===== config.mk =====
export PLATFORM = asap7
export DESIGN_NAME = prog_loader
export DESIGN_NICKNAME = d
export VERILOG_FILES = /design/src/rtl/prog_loader.sv
export SDC_FILE = /design/constraint.sdc
export NUM_CORES = 1
export LEC_CHECK = 0
export ABC_AREA = 1
export BUFFER_PORTS_ARGS = -buffer_cell BUFx2_ASAP7_75t_R
export CAP_MARGIN = 10
export CELL_PAD_IN_SITES_DETAIL_PLACEMENT = 0
export CELL_PAD_IN_SITES_GLOBAL_PLACEMENT = 1
export CORE_ASPECT_RATIO = 0.7
export CORE_MARGIN = 2
export CORE_UTILIZATION = 42
export CORNER = TC
export DETAILED_ROUTE_END_ITERATION = 8
export GPL_ROUTABILITY_DRIVEN = 1
export PLACE_DENSITY = 0.81
export SKIP_CTS_REPAIR_TIMING = 1
export SLEW_MARGIN = 40
export SYNTH_ARGS = -nofsm -noshare
export SYNTH_HDL_FRONTEND = slang
export SYNTH_SLANG_ARGS = --single-unit
export TNS_END_PERCENT = 30

===== constraint.sdc =====
# times in ps, capacitances in fF
create_clock -name clk -period 290 [get_ports clk]
set_input_delay 58 -clock clk [delete_from_list [all_inputs] [get_ports clk]]
set_output_delay 58 -clock clk [all_outputs]
set_load 5 [all_outputs]

===== src/rtl/prog_loader.sv =====
// Program loader for the 9-bit CPU: streams instruction words into the
// instruction memory from address 0, holds the CPU in reset while loading,
// releases it, then measures the run until the CPU reports done.
module prog_loader #(
  parameter int IW           = 9,
  parameter int AW           = 8,
  parameter int START_CYCLES = 2,
  parameter int CW           = 16
) (
  input  logic          clk,
  input  logic          rst_n,
  input  logic          load_req,
  input  logic          in_valid,
  output logic          in_ready,
  input  logic [IW-1:0] in_data,
  input  logic          in_last,
  output logic          im_we,
  output logic [AW-1:0] im_addr,
  output logic [IW-1:0] im_wdata,
  output logic          cpu_start,
  input  logic          cpu_done,
  output logic          busy,
  output logic          run_done,
  output logic          err,
  output logic [AW:0]   prog_len,
  output logic [CW-1:0] run_cycles
);

  localparam logic [2:0] S_IDLE  = 3'd0;
  localparam logic [2:0] S_LOAD  = 3'd1;
  localparam logic [2:0] S_START = 3'd2;
  localparam logic [2:0] S_RUN   = 3'd3;
  localparam logic [2:0] S_DONE  = 3'd4;
  localparam logic [2:0] S_ERR   = 3'd5;

  localparam logic [3:0]    START_LOAD = 4'(START_CYCLES - 1);
  localparam logic [CW-1:0] RUN_MAX    = {CW{1'b1}};
  localparam logic [AW-1:0] ADDR_MAX   = {AW{1'b1}};

  logic [2:0]    state_q, state_d;
  logic [AW-1:0] cnt_q, cnt_d;
  logic [AW:0]   prog_len_q, prog_len_d;
  logic [CW-1:0] run_cycles_q, run_cycles_d;
  logic [3:0]    start_cnt_q, start_cnt_d;
  logic          in_ready_q, in_ready_d;
  logic          cpu_start_q, cpu_start_d;
  logic          busy_q, busy_d;
  logic          run_done_q, run_done_d;
  logic          err_q, err_d;
  logic          accept;

  // Handshake: in_ready_q is only ever high in LOAD, so this is the word-accept strobe.
  assign accept = in_valid & in_ready_q;

  // Next-state, word counter, length capture and run-cycle measurement.
  always_comb begin
    state_d      = state_q;
    cnt_d        = cnt_q;
    prog_len_d   = prog_len_q;
    run_cycles_d = run_cycles_q;
    start_cnt_d  = start_cnt_q;
    case (state_q)
      S_IDLE: begin
        if (load_req) begin
          state_d = S_LOAD;
          cnt_d   = '0;
        end
      end
      S_LOAD: begin
        if (accept) begin
          cnt_d = cnt_q + 1'b1;
          if (in_last) begin
            state_d      = S_START;
            prog_len_d   = {1'b0, cnt_q} + (AW+1)'(1);
            start_cnt_d  = START_LOAD;
            run_cycles_d = '0;
          end else if (cnt_q == ADDR_MAX) begin
            // Last slot written with more words to come: the program does not fit.
            state_d    = S_ERR;
            prog_len_d = {1'b0, cnt_q} + (AW+1)'(1);
          end
        end
      end
      S_START: begin
        if (start_cnt_q == 4'd0) state_d = S_RUN;
        else                     start_cnt_d = start_cnt_q - 4'd1;
      end
      S_RUN: begin
        if (run_cycles_q != RUN_MAX) run_cycles_d = run_cycles_q + 1'b1;
        if (cpu_done) state_d = S_DONE;
      end
      S_DONE, S_ERR: begin
        if (load_req) begin
          state_d = S_LOAD;
          cnt_d   = '0;
        end
      end
      default: state_d = S_IDLE;
    endcase
  end

  // Registered status outputs derived from the state being entered.
  always_comb begin
    in_ready_d  = (state_d == S_LOAD);
    cpu_start_d = !((state_d == S_RUN) || (state_d == S_DONE));
    busy_d      = (state_d == S_LOAD) || (state_d == S_START) || (state_d == S_RUN);
    // run_done survives a reload until that load finishes.
    run_done_d  = (state_d == S_DONE) || (run_done_q && (state_d == S_LOAD));
    err_d       = (state_d == S_ERR);
  end

  // State and output registers with synchronous active-low reset.
  always_ff @(posedge clk) begin
    if (!rst_n) begin
      state_q      <= S_IDLE;
      cnt_q        <= '0;
      prog_len_q   <= '0;
      run_cycles_q <= '0;
      start_cnt_q  <= '0;
      in_ready_q   <= 1'b0;
      cpu_start_q  <= 1'b1;
      busy_q       <= 1'b0;
      run_done_q   <= 1'b0;
      err_q        <= 1'b0;
    end else begin
      state_q      <= state_d;
      cnt_q        <= cnt_d;
      prog_len_q   <= prog_len_d;
      run_cycles_q <= run_cycles_d;
      start_cnt_q  <= start_cnt_d;
      in_ready_q   <= in_ready_d;
      cpu_start_q  <= cpu_start_d;
      busy_q       <= busy_d;
      run_done_q   <= run_done_d;
      err_q        <= err_d;
    end
  end

  assign in_ready   = in_ready_q;
  assign im_we      = accept;
  assign im_addr    = cnt_q;
  assign im_wdata   = in_data;
  assign cpu_start  = cpu_start_q;
  assign busy       = busy_q;
  assign run_done   = run_done_q;
  assign err        = err_q;
  assign prog_len   = prog_len_q;
  assign run_cycles = run_cycles_q;

endmodule


===== asap7_excerpts/config.mk =====
# Excerpt of asap7/config.mk
# The design's config.mk overrides what is set with ?=.
export DONT_USE_CELLS          = *x1p*_ASAP7* *xp*_ASAP7*
export DONT_USE_CELLS          += SDF* ICG*
export IO_PLACER_H             ?= M4
export IO_PLACER_V             ?= M5
export PLACE_DENSITY ?= 0.60
export MIN_ROUTING_LAYER       ?= M2
export MIN_CLK_ROUTING_LAYER   ?= M4
export MAX_ROUTING_LAYER       ?= M7

===== asap7_excerpts/tech.lef =====
# Excerpt of asap7/lef/asap7_tech_1x_201209.lef
LAYER M1
  TYPE ROUTING ;
  DIRECTION VERTICAL ;
  PITCH 0.036 ;
  WIDTH 0.018 ;
END M1
LAYER M2
  TYPE ROUTING ;
  DIRECTION HORIZONTAL ;
  WIDTH 0.018 ;
  PITCH 0.045 0.036 ;
END M2
LAYER M3
  TYPE ROUTING ;
  DIRECTION VERTICAL ;
  PITCH 0.036 ;
  WIDTH 0.018 ;
END M3
LAYER M4
  TYPE ROUTING ;
  DIRECTION HORIZONTAL ;
  PITCH 0.048 ;
  WIDTH 0.024 ;
END M4
LAYER M5
  TYPE ROUTING ;
  DIRECTION VERTICAL ;
  PITCH 0.048 ;
  WIDTH 0.024 ;
END M5
LAYER M6
  TYPE ROUTING ;
  DIRECTION HORIZONTAL ;
  PITCH 0.064 ;
  WIDTH 0.032 ;
END M6
LAYER M7
  TYPE ROUTING ;
  DIRECTION VERTICAL ;
  PITCH 0.064 ;
  WIDTH 0.032 ;
  TYPE ROUTING ;
  DIRECTION VERTICAL ;
END M7
# Excerpt of asap7/lef/asap7sc7p5t_28_R_1x_220121a.lef
SITE asap7sc7p5t
  CLASS CORE ;
  SIZE 0.054 BY 0.270 ;
END asap7sc7p5t

===== asap7_excerpts/setRC.tcl =====
# Excerpt of asap7/setRC.tcl
# kohm/um and fF/um, for estimates until the routed wires are extracted.
set_layer_rc -layer M2 -resistance 4.62311E-02 -capacitance 1.84542E-01
set_layer_rc -layer M3 -resistance 3.63251E-02 -capacitance 1.53955E-01
set_layer_rc -layer M4 -resistance 2.03083E-02 -capacitance 1.89434E-01
set_layer_rc -layer M5 -resistance 1.93005E-02 -capacitance 1.71593E-01
set_layer_rc -layer M6 -resistance 1.18619E-02 -capacitance 1.76146E-01
set_layer_rc -layer M7 -resistance 1.25311E-02 -capacitance 1.47030E-01
set_wire_rc -signal -resistance 3.23151E-02 -capacitance 1.73323E-01
set_wire_rc -clock -resistance 5.13971E-02 -capacitance 1.44549E-01

===== asap7_excerpts/cells.lib =====
/* An excerpt, not the whole library; the values are those that the flow read. It holds, for a
   selection of cell families, the type with the most instances after synthesis of run 1. Some cells
   of the worst setup path after synthesis of run 1 are included. Delay tables are given for some
   arcs of that path, cut to the rows and columns near its slews and loads. Units and nominal
   conditions, the same in each file, are given once. Everything else is left out. */
/* asap7/lib/NLDM/asap7sc7p5t_INVBUF_RVT_TT_nldm_220122.lib.gz */
library (asap7sc7p5t_INVBUF_RVT_TT_nldm_211120) {
  delay_model : table_lookup;
  capacitive_load_unit (1,ff);
  leakage_power_unit : "1pW";
  time_unit : "1ps";
  voltage_unit : "1V";
  nom_temperature : 25;
  nom_voltage : 0.7;
  operating_conditions (PVT_0P7V_25C) {
    process : 1;
    temperature : 25;
    voltage : 0.7;
  }
  lu_table_template (delay_template_7x7_x1) {
    variable_1 : input_net_transition;
    variable_2 : total_output_net_capacitance;
  }
  cell (BUFx6f_ASAP7_75t_R) {
    area : 0.1458;
    pin (Y) {
      direction : output;
      function : "A";
      timing () {
        related_pin : "A";
        timing_sense : positive_unate;
        timing_type : combinational;
        cell_rise (delay_template_7x7_x1) {
          index_1 ("40, 80");
          index_2 ("11.52, 23.04");
          values ( \
            "31.4782, 39.4574", \
            "38.4662, 46.4557" \
          );
        }
      }
    }
    pin (A) {
      direction : input;
      capacitance : 1.20287;
    }
  }
  cell (INVx1_ASAP7_75t_R) {
    area : 0.04374;
    leakage_power () {
      value : 51.1588;
    }
    pin (Y) {
      direction : output;
      function : "!A";
    }
    pin (A) {
      direction : input;
      capacitance : 0.619928;
    }
  }
  cell (INVx2_ASAP7_75t_R) {
    area : 0.05832;
    pin (Y) {
      direction : output;
      function : "!A";
      timing () {
        related_pin : "A";
        timing_sense : negative_unate;
        timing_type : combinational;
        cell_fall (delay_template_7x7_x1) {
          index_1 ("5, 10, 20");
          index_2 ("2.88, 5.76");
          values ( \
            "8.12161, 12.8499", \
            "9.83937, 14.5092", \
            "12.9774, 18.1067" \
          );
        }
      }
    }
    pin (A) {
      direction : input;
      capacitance : 1.19281;
    }
  }
}
/* asap7/lib/NLDM/asap7sc7p5t_OA_RVT_TT_nldm_211120.lib.gz */
library (asap7sc7p5t_OA_RVT_TT_nldm_211120) {
  lu_table_template (delay_template_7x7_x1) {
    variable_1 : input_net_transition;
    variable_2 : total_output_net_capacitance;
  }
  cell (OAI21x1_ASAP7_75t_R) {
    area : 0.11664;
    pin (Y) {
      direction : output;
      function : "(!A1 * !A2) + (!B)";
      timing () {
        related_pin : "A2";
        timing_sense : negative_unate;
        timing_type : combinational;
        cell_rise (delay_template_7x7_x1) {
          index_1 ("10, 20");
          index_2 ("2.88, 5.76, 11.52, 23.04");
          values ( \
            "20.1832, 31.3675, 53.6559, 98.1501", \
            "22.8561, 34.0502, 56.3046, 100.952" \
          );
        }
      }
    }
    pin (A1) {
      direction : input;
      capacitance : 1.1124;
    }
    pin (A2) {
      direction : input;
      capacitance : 0.952497;
    }
    pin (B) {
      direction : input;
      capacitance : 1.25069;
    }
  }
}
/* asap7/lib/NLDM/asap7sc7p5t_SEQ_RVT_TT_nldm_220123.lib */
library (asap7sc7p5t_SEQ_RVT_TT_nldm_220123) {
  lu_table_template (delay_template_7x7) {
    variable_1 : input_net_transition;
    variable_2 : total_output_net_capacitance;
  }
  cell (DFFHQNx1_ASAP7_75t_R) {
    area : 0.2916;
    leakage_power () {
      value : 229.737;
    }
    pin (QN) {
      direction : output;
      function : "IQN";
      timing () {
        related_pin : "CLK";
        timing_sense : non_unate;
        timing_type : rising_edge;
        cell_fall (delay_template_7x7) {
          index_1 ("5, 10");
          index_2 ("2.88, 5.76");
          values ( \
            "58.9449, 71.3712", \
            "60.6831, 73.1098" \
          );
        }
      }
    }
    pin (CLK) {
      direction : input;
      capacitance : 0.474736;
    }
    pin (D) {
      direction : input;
      capacitance : 0.558822;
    }
    ff (IQN,IQNN) {
      clocked_on : "CLK";
      next_state : "!D";
    }
  }
}
/* asap7/lib/NLDM/asap7sc7p5t_SIMPLE_RVT_TT_nldm_211120.lib.gz */
library (asap7sc7p5t_SIMPLE_RVT_TT_nldm_211120) {
  lu_table_template (delay_template_7x7_x1) {
    variable_1 : input_net_transition;
    variable_2 : total_output_net_capacitance;
  }
  cell (NAND2x1_ASAP7_75t_R) {
    area : 0.08748;
    leakage_power () {
      value : 91.2355;
    }
    pin (Y) {
      direction : output;
      function : "(!A) + (!B)";
      timing () {
        related_pin : "B";
        timing_sense : negative_unate;
        timing_type : combinational;
        cell_fall (delay_template_7x7_x1) {
          index_1 ("20, 40");
          index_2 ("0.72, 1.44");
          values ( \
            "10.2158, 13.1088", \
            "12.9037, 16.8992" \
          );
        }
      }
    }
    pin (A) {
      direction : input;
      capacitance : 0.990183;
    }
    pin (B) {
      direction : input;
      capacitance : 0.990331;
    }
  }
  cell (NOR2x1_ASAP7_75t_R) {
    area : 0.08748;
    leakage_power () {
      value : 82.0628;
    }
    pin (Y) {
      direction : output;
      function : "(!A * !B)";
      timing () {
        related_pin : "B";
        timing_sense : negative_unate;
        timing_type : combinational;
        cell_rise (delay_template_7x7_x1) {
          index_1 ("5, 10, 20");
          index_2 ("0.72, 1.44, 2.88");
          values ( \
            "8.21993, 11.1629, 16.8677", \
            "9.71345, 12.7294, 18.3724", \
            "12.2779, 15.8252, 21.623" \
          );
        }
      }
    }
    pin (A) {
      direction : input;
      capacitance : 1.00136;
    }
    pin (B) {
      direction : input;
      capacitance : 1.01718;
    }
  }
}

== Yosys cells after proc, flatten, opt, wreduce, memory -nomap -nowiden ==
Index checks and enable logic that the tools add are counted.

* Equality and inequality tests: 17
* Bitwise gates (word level): 1
* Div/mod/pow operators: 0
* Multiply operators: 0
* Shift-type cells: 0
* $lt $le $gt $ge: 0
* Multiplexer cells: 20
* $add $sub $neg: 4
* Reductions and logical operators: 17

{| class="wikitable"
|+ Operators with widths
! cell !! count
|-
| $mux 16 || 3
|-
| $pmux 16 s2 || 1
|-
| $mux 3 || 6
|-
| $mux 9 || 2
|-
| $add 16x1->16 const B || 1
|-
| $mux 8 || 2
|-
| $ne 16x16->1 const B || 1
|-
| $pmux 8 s2 || 1
|-
| $eq 3x2->1 const B || 4
|-
| $eq 3x3->1 const B || 4
|-
| $mux 4 || 3
|-
| $pmux 3 s4 || 1
|-
| $add 8x1->9 const B || 1
|-
| $add 8x1->8 const B || 1
|-
| $eq 8x8->1 const B || 1
|-
| $ne 2x2->1 const B || 4
|-
| $pmux 4 s2 || 1
|-
| $reduce_and 4->1 || 2
|-
| $reduce_bool 2->1 || 4
|-
| $eq 3x1->1 const B || 2
|-
| $reduce_and 3->1 || 2
|-
| $logic_not 4->1 || 1
|-
| $logic_or 1x1->1 || 4
|-
| $sub 4x1->4 const B || 1
|-
| 6 further kinds || 6
|}

* Output and inout bits: 48
* Bits in registers: 45
* RAM bits: 0
* Word-level logic and storage cells: 69
* Memories: 0
* Latch bits: 0
* ROM bits: 0

== Depth between registers and ports, before layout ==
Gate-level depths: netlist of run 1.

* Depth after elaboration: 8
* Mapped depth: 10
* Gate-level depth less buffers: 9

== Worst setup path after synthesis of run 1 ==
No wires, ideal clock.

* Path kind: register to register
* From: register state_q[0]
* To: register run_cycles_q[0] (netlist: run_cycles[0])
* Data arrival time: 244.9 ps
* Cell stages (with the launch flop): 11
* Clock period less this slack: 266.4 ps
* Buffers on the path: 1
* Path slack: 23.6 ps
* Setup time: 21.5 ps
* Data required time: 268.5 ps
* Cell sequence: DFFHQNx1 -> INVx3 -> NAND2x2 -> NOR2x2 -> INVx2 -> NOR2x1 -> INVx1 -> OAI21x1 -> BUFx6f -> NAND2x1 -> AOI21x1

* Cells in the longest elaborated chain, start to end: 3
* Elaborated cells between the ends (all ways): 8
* Those cells by class: eq/ne (5); mux (1); reduce/logical (2)

{| class="wikitable"
|+ Ends and longest elaborated chain
! what !! RTL line !! RTL
|-
| from (decl) || 40 || <nowiki>logic [2:0] state_q, state_d;</nowiki>
|-
| from (signal assigned) || 126 || <nowiki>state_q <= state_d;</nowiki>
|-
| $eq 3x2->1 or $eq 3x1->1 (tied branches) || 62 || <nowiki>case (state_q)</nowiki>
|-
| $ne 2x2->1 (no source line) or $reduce_bool 2->1 (tied branches) || -- ||
|-
| $reduce_and 4->1 (no source line) || -- ||
|-
| to (signal assigned) || 129 || <nowiki>run_cycles_q <= run_cycles_d;</nowiki>
|-
| to (decl) || 43 || <nowiki>logic [CW-1:0] run_cycles_q, run_cycles_d;</nowiki>
|}

Parallel ways exist; a longest one is shown, timed or not.
A chain may end at the register's enable or synchronous reset.

== Worst setup path after layout of run 1 ==
* From: register state_q[0]
* To: register run_cycles_q[3] (netlist: run_cycles[3])

Same word-level chain as after synthesis.

== The excerpt's cells in the synthesized netlist of run 1 ==
{| class="wikitable"
|+ Instances and area
! library cell !! count !! area (um^2)
|-
| INVx1 || 50 || 2.187
|-
| DFFHQNx1 || 45 || 13.122
|-
| NAND2x1 || 45 || 3.937
|-
| NOR2x1 || 31 || 2.712
|-
| OAI21x1 || 17 || 1.983
|-
| INVx2 || 7 || 0.408
|-
| BUFx6f || 4 || 0.583
|-
| types not in the excerpt (20) || 141 || 15.951
|-
| all cells || 340 || 40.882
|}

== Cell delays on the worst setup path before layout of run 1 ==
No wires, ideal clock.

* Path kind: register to register
* Launch clock arrival: 0.0 ps

{| class="wikitable"
|+ Arc by arc
! library cell !! pins !! transitions !! input slew (ps) !! fanout !! load (fF) !! arc delay (ps) !! arrival at the output (ps)
|-
| DFFHQNx1 || CLK->QN || rise->fall || 0.0 || 3 || 3.31 || 59.1 || 59.1
|-
| INVx3 || A->Y || fall->rise || 37.7 || 3 || 5.64 || 22.2 || 81.3
|-
| NAND2x2 || B->Y || rise->fall || 25.7 || 3 || 3.71 || 15.8 || 97.1
|-
| NOR2x2 || B->Y || fall->rise || 21.8 || 2 || 1.82 || 13.7 || 110.8
|-
| INVx2 || A->Y || rise->fall || 16.2 || 5 || 3.84 || 13.5 || 124.3
|-
| NOR2x1 || B->Y || fall->rise || 16.1 || 2 || 1.43 || 14.6 || 138.9
|-
| INVx1 || A->Y || rise->fall || 18.6 || 1 || 0.95 || 10.8 || 149.6
|-
| OAI21x1 || A2->Y || fall->rise || 11.3 || 7 || 6.62 || 35.1 || 184.7
|-
| BUFx6f || A->Y || rise->rise || 64.1 || 10 || 11.99 || 36.0 || 220.7
|-
| NAND2x1 || B->Y || rise->fall || 23.1 || 1 || 0.96 || 11.7 || 232.4
|-
| AOI21x1 || A2->Y || fall->rise || 16.3 || 1 || 0.56 || 12.5 || 244.9
|}

* Data arrival time: 244.9 ps
* Data required time: 268.5 ps
* Path slack: 23.6 ps

==> flow_metrics.env, run 1 <==
export IMPL_crit_required_ps=335
export IMPL_setup_worst_path_class="flop to flop"
export IMPL_synthesis_nets=355
export IMPL_synth_compound_area_share_pct=19.5
export IMPL_nets=399
export IMPL_die_h_um=12.3
export IMPL_antenna_left=0
export IMPL_power_frac_clock_pct=39.6
export IMPL_drc=0
export IMPL_powerDensity_nw_per_um2=8070
export IMPL_hold_viol=0
export IMPL_worst_pin_slew_ps=91.2
export IMPL_routed_via_count=2687
export IMPL_seqPwrFrac_pct=50.2
export IMPL_gr_total_overflow=0
export IMPL_critical_path_max_fanout=12
export IMPL_clock_skew_ps=3.69
export IMPL_yosysTopAreaCellShare_pct=32.1
export IMPL_arrival_ps=324
export IMPL_yosysSeqAreaShare_pct=32.1
export IMPL_ys_ff_latch=45
export IMPL_maxSlewHeadroom_pct=71.5
export IMPL_drt_wl_total_um=773
export IMPL_cts_tree="done"
export IMPL_netlist_area_um2=40.9
export IMPL_grt_total_usage_pct=5.01
export IMPL_synth_area_top_cells="DFFHQNx1, NAND2x1, AOI21x1, NOR2x1, INVx1"
export IMPL_maxUsedRoutingLayer="M5"
export IMPL_hold_slack_ps=28.1
export IMPL_wl_m2_um=378
export IMPL_start_util_pct=44.6
export IMPL_htree_levels=2
export IMPL_grt_max_degree=21
export IMPL_final_cell_area_um2=46.5
export IMPL_drtIter0Drc=57
export IMPL_ios=63
export IMPL_syn_avg_cell_area_um2=0.120
export IMPL_setup_viol=0
export IMPL_syn_inst=340
export IMPL_viasPerCell=6.07
export IMPL_die_area_um2=194
export IMPL_synthSimpleGateAreaFrac_pct=33.5
export IMPL_switching_power_w=0.0000949
export IMPL_antennaDiodeCount=0
export IMPL_cts_buffer_depth=2
export IMPL_timing_final_crit_share_pct=96.3
export IMPL_wl_per_cell_um=1.74
export IMPL_dp_hpwl_um=624
export IMPL_placed_area_um2=45.2
export IMPL_rows=29
export IMPL_yosys_warnings=1
export IMPL_clk_latency_ps=58
export IMPL_intPower_w=0.000280
export IMPL_vdd_ir_drop_max_v=0.00379
export IMPL_cts_root_buf="BUFx4"
export IMPL_wl_m3_um=298
export IMPL_syn_to_final_growth_pct=13.7
export IMPL_startpoint_type="flop"
export IMPL_grt_pass1_vias=2496
export IMPL_finalMaxSlewViolations=0
export IMPL_fin_tns_setup_ps=0
export IMPL_max_cap_violations=0
export IMPL_p_leak_nw=45.2
export IMPL_outcome="finished, final reports clean"
export IMPL_power_share_combinational_pct=10.2
export IMPL_regToRegSetupSlack_ps=11
export IMPL_grt_pass1_wl_um=1250
export IMPL_rsz0062_at_grt="no"
export IMPL_cts_made_buffers=5
export IMPL_critPathCaptureType="flop"
export IMPL_fp_dieW_um=15.8
export IMPL_synth_top_area_cell="DFFHQNx1"
export IMPL_clk_pin_slew_ps=28
export IMPL_firstDrtPassIters=2
export IMPL_cts_sinks=45
export IMPL_synthDistinctLibCells=27
export IMPL_core_um2=91.8
export IMPL_drive_gt1_share_pct=34.0
export IMPL_synth_comb_area_leader="simple AND/OR/NAND/NOR gates"
export IMPL_synth_adder_area_share_pct=0
export IMPL_gp_congestion=0.561
export IMPL_portBuffers=44
export IMPL_min_path_type="input pin to flop"
export IMPL_m4RoutedLength_um=66
export IMPL_fmax_mhz=3580
export IMPL_yosys_area_share_xor_xnor_pct=3.92
export IMPL_finalCriticalPeriod_ps=279
export IMPL_netSwitchingFraction_pct=25.3
[cell usage in the layout, fill, tap and decap left out, types with 2 or more instances in the layout]
cell	Yosys	final
INVx1	50	50
NAND2x1	45	45
DFFHQNx1	45	45
BUFx2	13	44
NOR2x1	31	31
AOI21x1	30	30
AND2x2	20	20
OAI21x1	17	17
AO21x1	14	14
BUFx3	2	11
NAND3x1	10	10
XOR2x2	10	10
OA21x2	8	8
INVx2	7	7
NAND2x2	7	7
NOR2x2	6	6
AND3x1	5	5
BUFx4	0	5
OR2x2	4	4
OR3x1	3	3
NOR3x1	2	2
AOI211x1	2	2
BUFx6f	4	2
[layout make-up]
cell class / instances / area, µm²
multi-input combinational: 217 / 23.3
sequential: 45 / 13.1
inverter: 58 / 2.67
timing repair buffer: 57 / 4.46
fill: 501 / 45.3
clock buffer: 7 / 1.15
tap: 58 / 1.69
clock inverter: 1 / 0.117
[flip-flops by register name, summed over array words and instances, names as in the netlist]
register,cells
busy,1
cpu_start,1
err,1
im_addr,8
in_ready,1
prog_len,9
run_cycles,16
run_done,1
start_cnt_q,4
state_q,3
[worst max-delay path, cell delays in order, from the launching register on]
cell and delay [ps]:
DFFHQNx1 68, INVx3 23, NAND2x2 17, NOR2x2 14
INVx2 16, NOR2x1 18, INVx1 12, OAI21x1 29
BUFx6f 35, NAND2x1 14, AOI21x1 13
[cell usage after synthesis, drive strengths merged]
library cell,n
AO21,14
OA21,8
AOI21,30
BUF,20
AND2,20
AND3,5
XOR2,10
DFFHQN,45
OAI21,17
NAND3,11
OR3,3
NAND2,52
AOI211,2
INV,58
OA211,1
OR2,5
NOR2,37
NOR3,2
[worst paths after layout]
kind                                          startpoint                          to  cells after the start
worst max-delay path               state_q[0]$_SDFF_PN0_  run_cycles[3]$_SDFFE_PN0P_                     10
worst min-delay path                             in_last    prog_len[5]$_SDFFE_PN0P_                      3
worst max register to register     state_q[0]$_SDFF_PN0_  run_cycles[3]$_SDFFE_PN0P_                     10
worst min register to register  prog_len[3]$_SDFFE_PN0P_    prog_len[3]$_SDFFE_PN0P_                      1
[layer usage]
layer / global-route usage [%] / vias up
M5: 1.40 / 0
M3: 8.06 / 126
M2: 13.0 / 1394
M6: 0 / 0
M1: - / 1124
M4: 2.05 / 43
M7: 0 / -
[through the flow]
| stage | util [%] | std cells | worst slack [ps] | total power, W |
|---|---|---|---|---|
| 6_report | 50.7 | 443 | 10.7 | 0.000375 |
| 5_1_grt | 50.7 | 443 | 0.710 | 0.000386 |
| 4_1_cts | 50.7 | 443 | 12.6 | 0.000379 |
| 3_5_place_dp | 49.3 | 435 | 14.0 | 0.000235 |
| 3_3_place_gp | 49.3 | 435 | 15.2 | 0.000235 |
| 2_1_floorplan | - | 340 | 23.6 | 0.000233 |
[power groups by stage]
stage                     clock [W]  sequential (W)  combinational (W)
after CTS                  0.000152        0.000188          0.0000389
after floorplan                   0        0.000196          0.0000370
after detailed placement          0        0.000196          0.0000387
after global routing       0.000157        0.000188          0.0000405
after global placement            0        0.000196          0.0000387
final                      0.000149        0.000188          0.0000384
[logic make-up after synthesis]
kind of cell,Yosys count
buffers and inverters,78
AO/OA/AOI/OAI,72
AND/OR/NAND/NOR,135
flip-flops,45
XOR/XNOR,10
No activity file was read; power rests on OpenSTA's default activity.
==> run 2: changes to the inputs <==
--- a/config.mk
+++ b/config.mk
@@ -17,6 +17,7 @@
 export DETAILED_ROUTE_END_ITERATION = 8
 export GPL_ROUTABILITY_DRIVEN = 1
 export PLACE_DENSITY = 0.81
+export REMOVE_ABC_BUFFERS = 1
 export SKIP_CTS_REPAIR_TIMING = 1
 export SLEW_MARGIN = 40
 export SYNTH_ARGS = -nofsm -noshare
==> run 2 against run 1 <==
Against the previous run:
- global-route usage is 0.066 points lower
- design area is 0.91% lower
- critical endpoint is now run_cycles[11]$_SDFFE_PN0P_
- die area stayed put
- sequential power hardly changed
- combinational power hardly changed
- sequential share of layout area is 0.26 points higher
- wire length is 2.8% lower
- first-iteration DRC count is 40% lower
==> flow_metrics.env, run 2 (synthesized netlist as in run 1, its figures left out) <==
export IMPL_hold_slack_ps=24.4
export IMPL_final_util_pct=50.2
export IMPL_fp_dieW_um=15.8
export IMPL_cts_tree="done"
export IMPL_fillers=473
export IMPL_powerDensity_nw_per_um2=7590
export IMPL_rows=29
export IMPL_fin_tns_setup_ps=0
export IMPL_cts_buffer_depth=2
export IMPL_rsz0062_at_grt="no"
export IMPL_htree_levels=2
export IMPL_dp_hpwl_um=607
export IMPL_path_delay_family="simple AND/OR/NAND/NOR gates"
export IMPL_die_h_um=12.3
export IMPL_cp_num_buf_inv=1
export IMPL_finalMaxSlewViolations=0
export IMPL_die_area_um2=194
export IMPL_wl_per_cell_um=1.70
export IMPL_setup_viol=0
export IMPL_grt_total_usage_pct=4.94
export IMPL_grt_max_degree=19
export IMPL_ios=63
export IMPL_finalCriticalPeriod_ps=273
export IMPL_timing_final_crit_share_pct=94.2
export IMPL_drive_gt1_share_pct=33.9
export IMPL_cts_root_buf="BUFx4"
export IMPL_core_um2=91.8
export IMPL_p_leak_nw=44.2
export IMPL_vdd_ir_drop_max_v=0.00231
export IMPL_worstPathCellList="NOR2x2, NAND2x2, NOR2x2, NAND2x2, OAI21x1, BUFx6f, OA21x2, NOR2x1"
export IMPL_worst_pin_slew_ps=83.7
export IMPL_outcome="finished, final reports clean"
export IMPL_firstDrtPassIters=2
export IMPL_cp_slowest_stage_delay_ps=74
export IMPL_layout_common_cells="INVx1, NAND2x1, DFFHQNx1, BUFx2, NOR2x1"
export IMPL_start_util_pct=44.6
export IMPL_critical_path_max_fanout=16
export IMPL_routed_via_count=2640
export IMPL_grt_pass1_vias=2486
export IMPL_clk_latency_ps=58
export IMPL_largest_reg_flops=16
export IMPL_portBuffers=44
export IMPL_final_common_cell="INVx1"
export IMPL_slowest_stage="DFFHQNx1"
export IMPL_maxSlewHeadroom_pct=73.9
export IMPL_antennaDiodeCount=0
export IMPL_final_cell_area_um2=46.1
export IMPL_max_cap_violations=0
export IMPL_viasPerCell=5.97
export IMPL_gp_congestion=0.582
export IMPL_startpoint_type="flop"
export IMPL_clock_skew_ps=4.25
export IMPL_hold_viol=0
export IMPL_drc=0
export IMPL_gr_total_overflow=0
export IMPL_nets=398
export IMPL_grt_pass1_wl_um=1230
export IMPL_crit_required_ps=335
export IMPL_syn_to_final_growth_pct=12.7
export IMPL_drt_wl_total_um=751
export IMPL_clk_pin_slew_ps=27
export IMPL_placed_area_um2=45.1
export IMPL_min_path_type="input pin to flop"
export IMPL_antenna_left=0
export IMPL_arrival_ps=319
export IMPL_setup_worst_path_class="flop to flop"
export IMPL_drtIter0Drc=34
export IMPL_fmax_mhz=3660
export IMPL_cts_sinks=45
export IMPL_cts_made_buffers=5
export IMPL_critPathCaptureType="flop"
==> run 2: area by class of cell <==
cell class / count / area (µm²) / share of cell area, %
Clock buffer: 8 / 0.991 / 2.15
Inverter: 58 / 2.67 / 5.79
Multi-Input combinational cell: 217 / 23.3 / 50.5
Sequential cell: 45 / 13.1 / 28.5
Tap cell: 58 / 1.69 / 3.67
Timing Repair Buffer: 56 / 4.32 / 9.37
==> run 2: report_power, final <==
part           internal [W]  leakage [nW]  switching, W
Clock             0.0000635          1.28     0.0000593
Sequential         0.000186          9.86    0.00000196
Combinational     0.0000119          33.1     0.0000267
Total              0.000262          44.2     0.0000880
==> run 2: layer usage <==
layer	vias up	global-route usage, %	wire [µm]
M2	1354	12.1	343
M1	1122	-	-
M4	42	2.21	70
M6	0	0.320	3
M7	-	0	0
M3	114	8.09	300
M5	8	1.63	33
==> run 2: worst reg2reg max path, stage delays in order, from the launching register on <==
cell and delay [ps]:
DFFHQNx1 74, NOR2x2 31, NAND2x2 28, NOR2x2 23, NAND2x2 24, OAI21x1 15, BUFx6f 28, OA21x2 30
NOR2x1 9
==> run 2: path summary, 6_finish.rpt <==
kind,start,end,slack (ps),cells past startpoint
hold reg to reg,prog_len[2]$_SDFFE_PN0P_,prog_len[2]$_SDFFE_PN0P_,52,1
setup reg to reg,run_cycles[0]$_SDFFE_PN0P_,run_cycles[11]$_SDFFE_PN0P_,17,8
setup / recovery,run_cycles[0]$_SDFFE_PN0P_,run_cycles[11]$_SDFFE_PN0P_,17,8
hold / removal,in_last,prog_len[5]$_SDFFE_PN0P_,24,3
==> run 2: per-stage QoR <==
step	instances	power, W	setup WS [ps]
2_1_floorplan	320	0.000225	-34.9
3_3_place_gp	434	0.000235	19.7
3_5_place_dp	434	0.000235	16.0
4_1_cts	442	0.000353	15.2
5_1_grt	442	0.000360	2.62
6_report	442	0.000350	16.8
==> run 3: changes to the inputs <==
--- a/config.mk
+++ b/config.mk
@@ -12,11 +12,11 @@
 export CELL_PAD_IN_SITES_GLOBAL_PLACEMENT = 1
 export CORE_ASPECT_RATIO = 0.7
 export CORE_MARGIN = 2
-export CORE_UTILIZATION = 42
+export CORE_UTILIZATION = 39
 export CORNER = TC
 export DETAILED_ROUTE_END_ITERATION = 8
 export GPL_ROUTABILITY_DRIVEN = 1
-export PLACE_DENSITY = 0.81
+export PLACE_DENSITY = 0.79
 export REMOVE_ABC_BUFFERS = 1
 export SKIP_CTS_REPAIR_TIMING = 1
 export SLEW_MARGIN = 40
==> constraint.sdc (replaced) <==
# times in ps, capacitances in fF
create_clock -name clk -period 240 [get_ports clk]
set_input_delay 48 -clock clk [delete_from_list [all_inputs] [get_ports clk]]
set_output_delay 48 -clock clk [all_outputs]
set_load 5 [all_outputs]
==> run 3 against run 2 <==
Against the previous run:
- the flow now finishes with violations (setup timing)
- setup slack worse by 26 ps
- wire length is 9.7% higher
- via count is 10% higher
- global-route usage is 0.077 points lower
- non-clock buffer count is 55 higher
- first-iteration DRC count stayed put
- combinational power is 53% higher
- register-to-register slack worse by 26 ps
- total power is 28% higher
- clock skew is 0.62 ps lower
- clock power is 30% higher
- count of clock-buffer cells in the layout stayed put
- critical path type unchanged
- largest power group unchanged
==> flow_metrics.env, run 3 (synthesized netlist as in run 1, its figures left out) <==
export IMPL_outcome="finished, violations left"
export IMPL_violations="setup timing"
export IMPL_die_area_um2=204
export IMPL_rows=31
export IMPL_ios=63
export IMPL_cp_num_buf_inv=3
export IMPL_setup_ws_ps=-9.32
export IMPL_grt_max_degree=19
export IMPL_cpMostUsedCell="NOR2x1"
export IMPL_slowest_stage="DFFHQNx2"
export IMPL_cts_buffer_depth=2
export IMPL_vdd_ir_drop_max_v=0.00403
export IMPL_critPathCaptureType="flop"
export IMPL_startpoint_type="flop"
export IMPL_cp_slowest_stage_delay_ps=76
export IMPL_dp_hpwl_um=670
export IMPL_fillers=541
export IMPL_pre_cts_ws_ps=-13.5
export IMPL_syn_to_final_growth_pct=29.5
export IMPL_clock_skew_ps=3.62
export IMPL_finalCriticalPeriod_ps=249
export IMPL_dp_cells=486
export IMPL_drtIter0Drc=34
export IMPL_layout_common_cells="BUFx3, DFFHQNx1, NAND2x1"
export IMPL_timing_final_crit_share_pct=104
export IMPL_clk_latency_ps=57
export IMPL_drt_wl_total_um=824
export IMPL_fmax_mhz=4010
export IMPL_nets=454
export IMPL_cts_root_buf="BUFx4"
export IMPL_die_h_um=12.6
export IMPL_largest_reg_flops=16
export IMPL_viasPerCell=5.79
export IMPL_arrival_ps=294
export IMPL_setup_viol=9
export IMPL_clk_pin_slew_ps=26
export IMPL_routed_via_count=2907
export IMPL_portBuffers=44
export IMPL_drive_gt1_share_pct=47.3
export IMPL_grt_pass1_vias=2738
export IMPL_crit_required_ps=285
export IMPL_min_path_type="input pin to flop"
export IMPL_grt_pass1_wl_um=1310
export IMPL_cts_sinks=45
export IMPL_core_um2=102
export IMPL_grt_total_usage_pct=4.86
export IMPL_max_cap_violations=0
export IMPL_antennaDiodeCount=0
export IMPL_path_delay_family="flip-flops"
export IMPL_worst_pin_slew_ps=91.7
export IMPL_hold_viol=0
export IMPL_cts_tree="done"
export IMPL_finalMaxSlewViolations=0
export IMPL_final_common_cell="BUFx3"
export IMPL_gp_congestion=0.568
export IMPL_start_util_pct=40.2
export IMPL_maxSlewHeadroom_pct=71.3
export IMPL_htree_levels=2
export IMPL_drc=0
export IMPL_setup_worst_path_class="flop to flop"
export IMPL_gr_total_overflow=0
export IMPL_stdcell_count=502
export IMPL_rsz0062_at_grt="yes"
export IMPL_fp_dieW_um=16.2
export IMPL_antenna_left=0
export IMPL_worstPathCellList="NAND2x2, NOR2x2, INVx2, NOR2x1, INVx1, OAI21x1, BUFx3, OA21x2, NOR2x1"
export IMPL_p_leak_nw=60.7
export IMPL_critical_path_max_fanout=4
export IMPL_wl_per_cell_um=1.64
export IMPL_cts_made_buffers=5
export IMPL_powerDensity_nw_per_um2=8440
export IMPL_firstDrtPassIters=2
run 3: changes by cell type in the layout (fill, tap and decap cells not counted), sizes merged:
cell	delta
AND2	+1
BUF	+55
run 3: worst paths after layout:
check,start,cells past startpoint,slack [ps],endpoint
max,state_q[2]$_SDFF_PN0_,9,-9,run_cycles[11]$_SDFFE_PN0P_
min,in_last,3,16,prog_len[5]$_SDFFE_PN0P_
max reg2reg,state_q[2]$_SDFF_PN0_,9,-9,run_cycles[11]$_SDFFE_PN0P_
min reg2reg,prog_len[4]$_SDFFE_PN0P_,1,52,prog_len[4]$_SDFFE_PN0P_
run 3: report_power, final:
group	switching (W)	leakage, nW	internal (W)
clock	0.0000730	1.45	0.0000874
combinational	0.0000362	49.4	0.0000231
sequential	0.00000196	9.92	0.000225
run 3: stage by stage:
step | TNS (ps) | utilization (%) | power, W | cell area (µm²) | hold WS (ps)
floorplan | -1512 | - | 0.000272 | 39.1 | 48.5
global placement | -152 | 48.9 | 0.000291 | 49.7 | 52.6
detailed placement | -228 | 48.9 | 0.000291 | 49.7 | 53.4
CTS | -276 | 50.0 | 0.000446 | 50.8 | 15.0
global route | -241 | 52.1 | 0.000460 | 53.0 | 13.7
finish | -28.3 | 52.1 | 0.000447 | 53.0 | 15.9
run 3: final cells by class:
cell class / count / area (µm²) / share of cell area [%]
Sequential cell: 45 / 13.1 / 24.8
Inverter: 58 / 2.92 / 5.51
Multi-Input combinational cell: 218 / 23.9 / 45.1
Timing Repair Buffer: 111 / 10.1 / 19.1
Tap cell: 62 / 1.81 / 3.41
Clock buffer: 8 / 1.09 / 2.06
run 3: worst min-delay path, stage by stage:
cell and delay [ps]:
BUFx2 18, NAND2x1 14, AOI21x1 9
run 3: per-layer routing:
layer	global-route usage [%]	vias to the layer above	wire length (µm)
M1	-	1235	-
M2	11.9	1505	380
M3	8.52	115	348
M4	1.67	44	60
M5	1.44	8	30
M6	0.300	0	3
M7	0	-	0
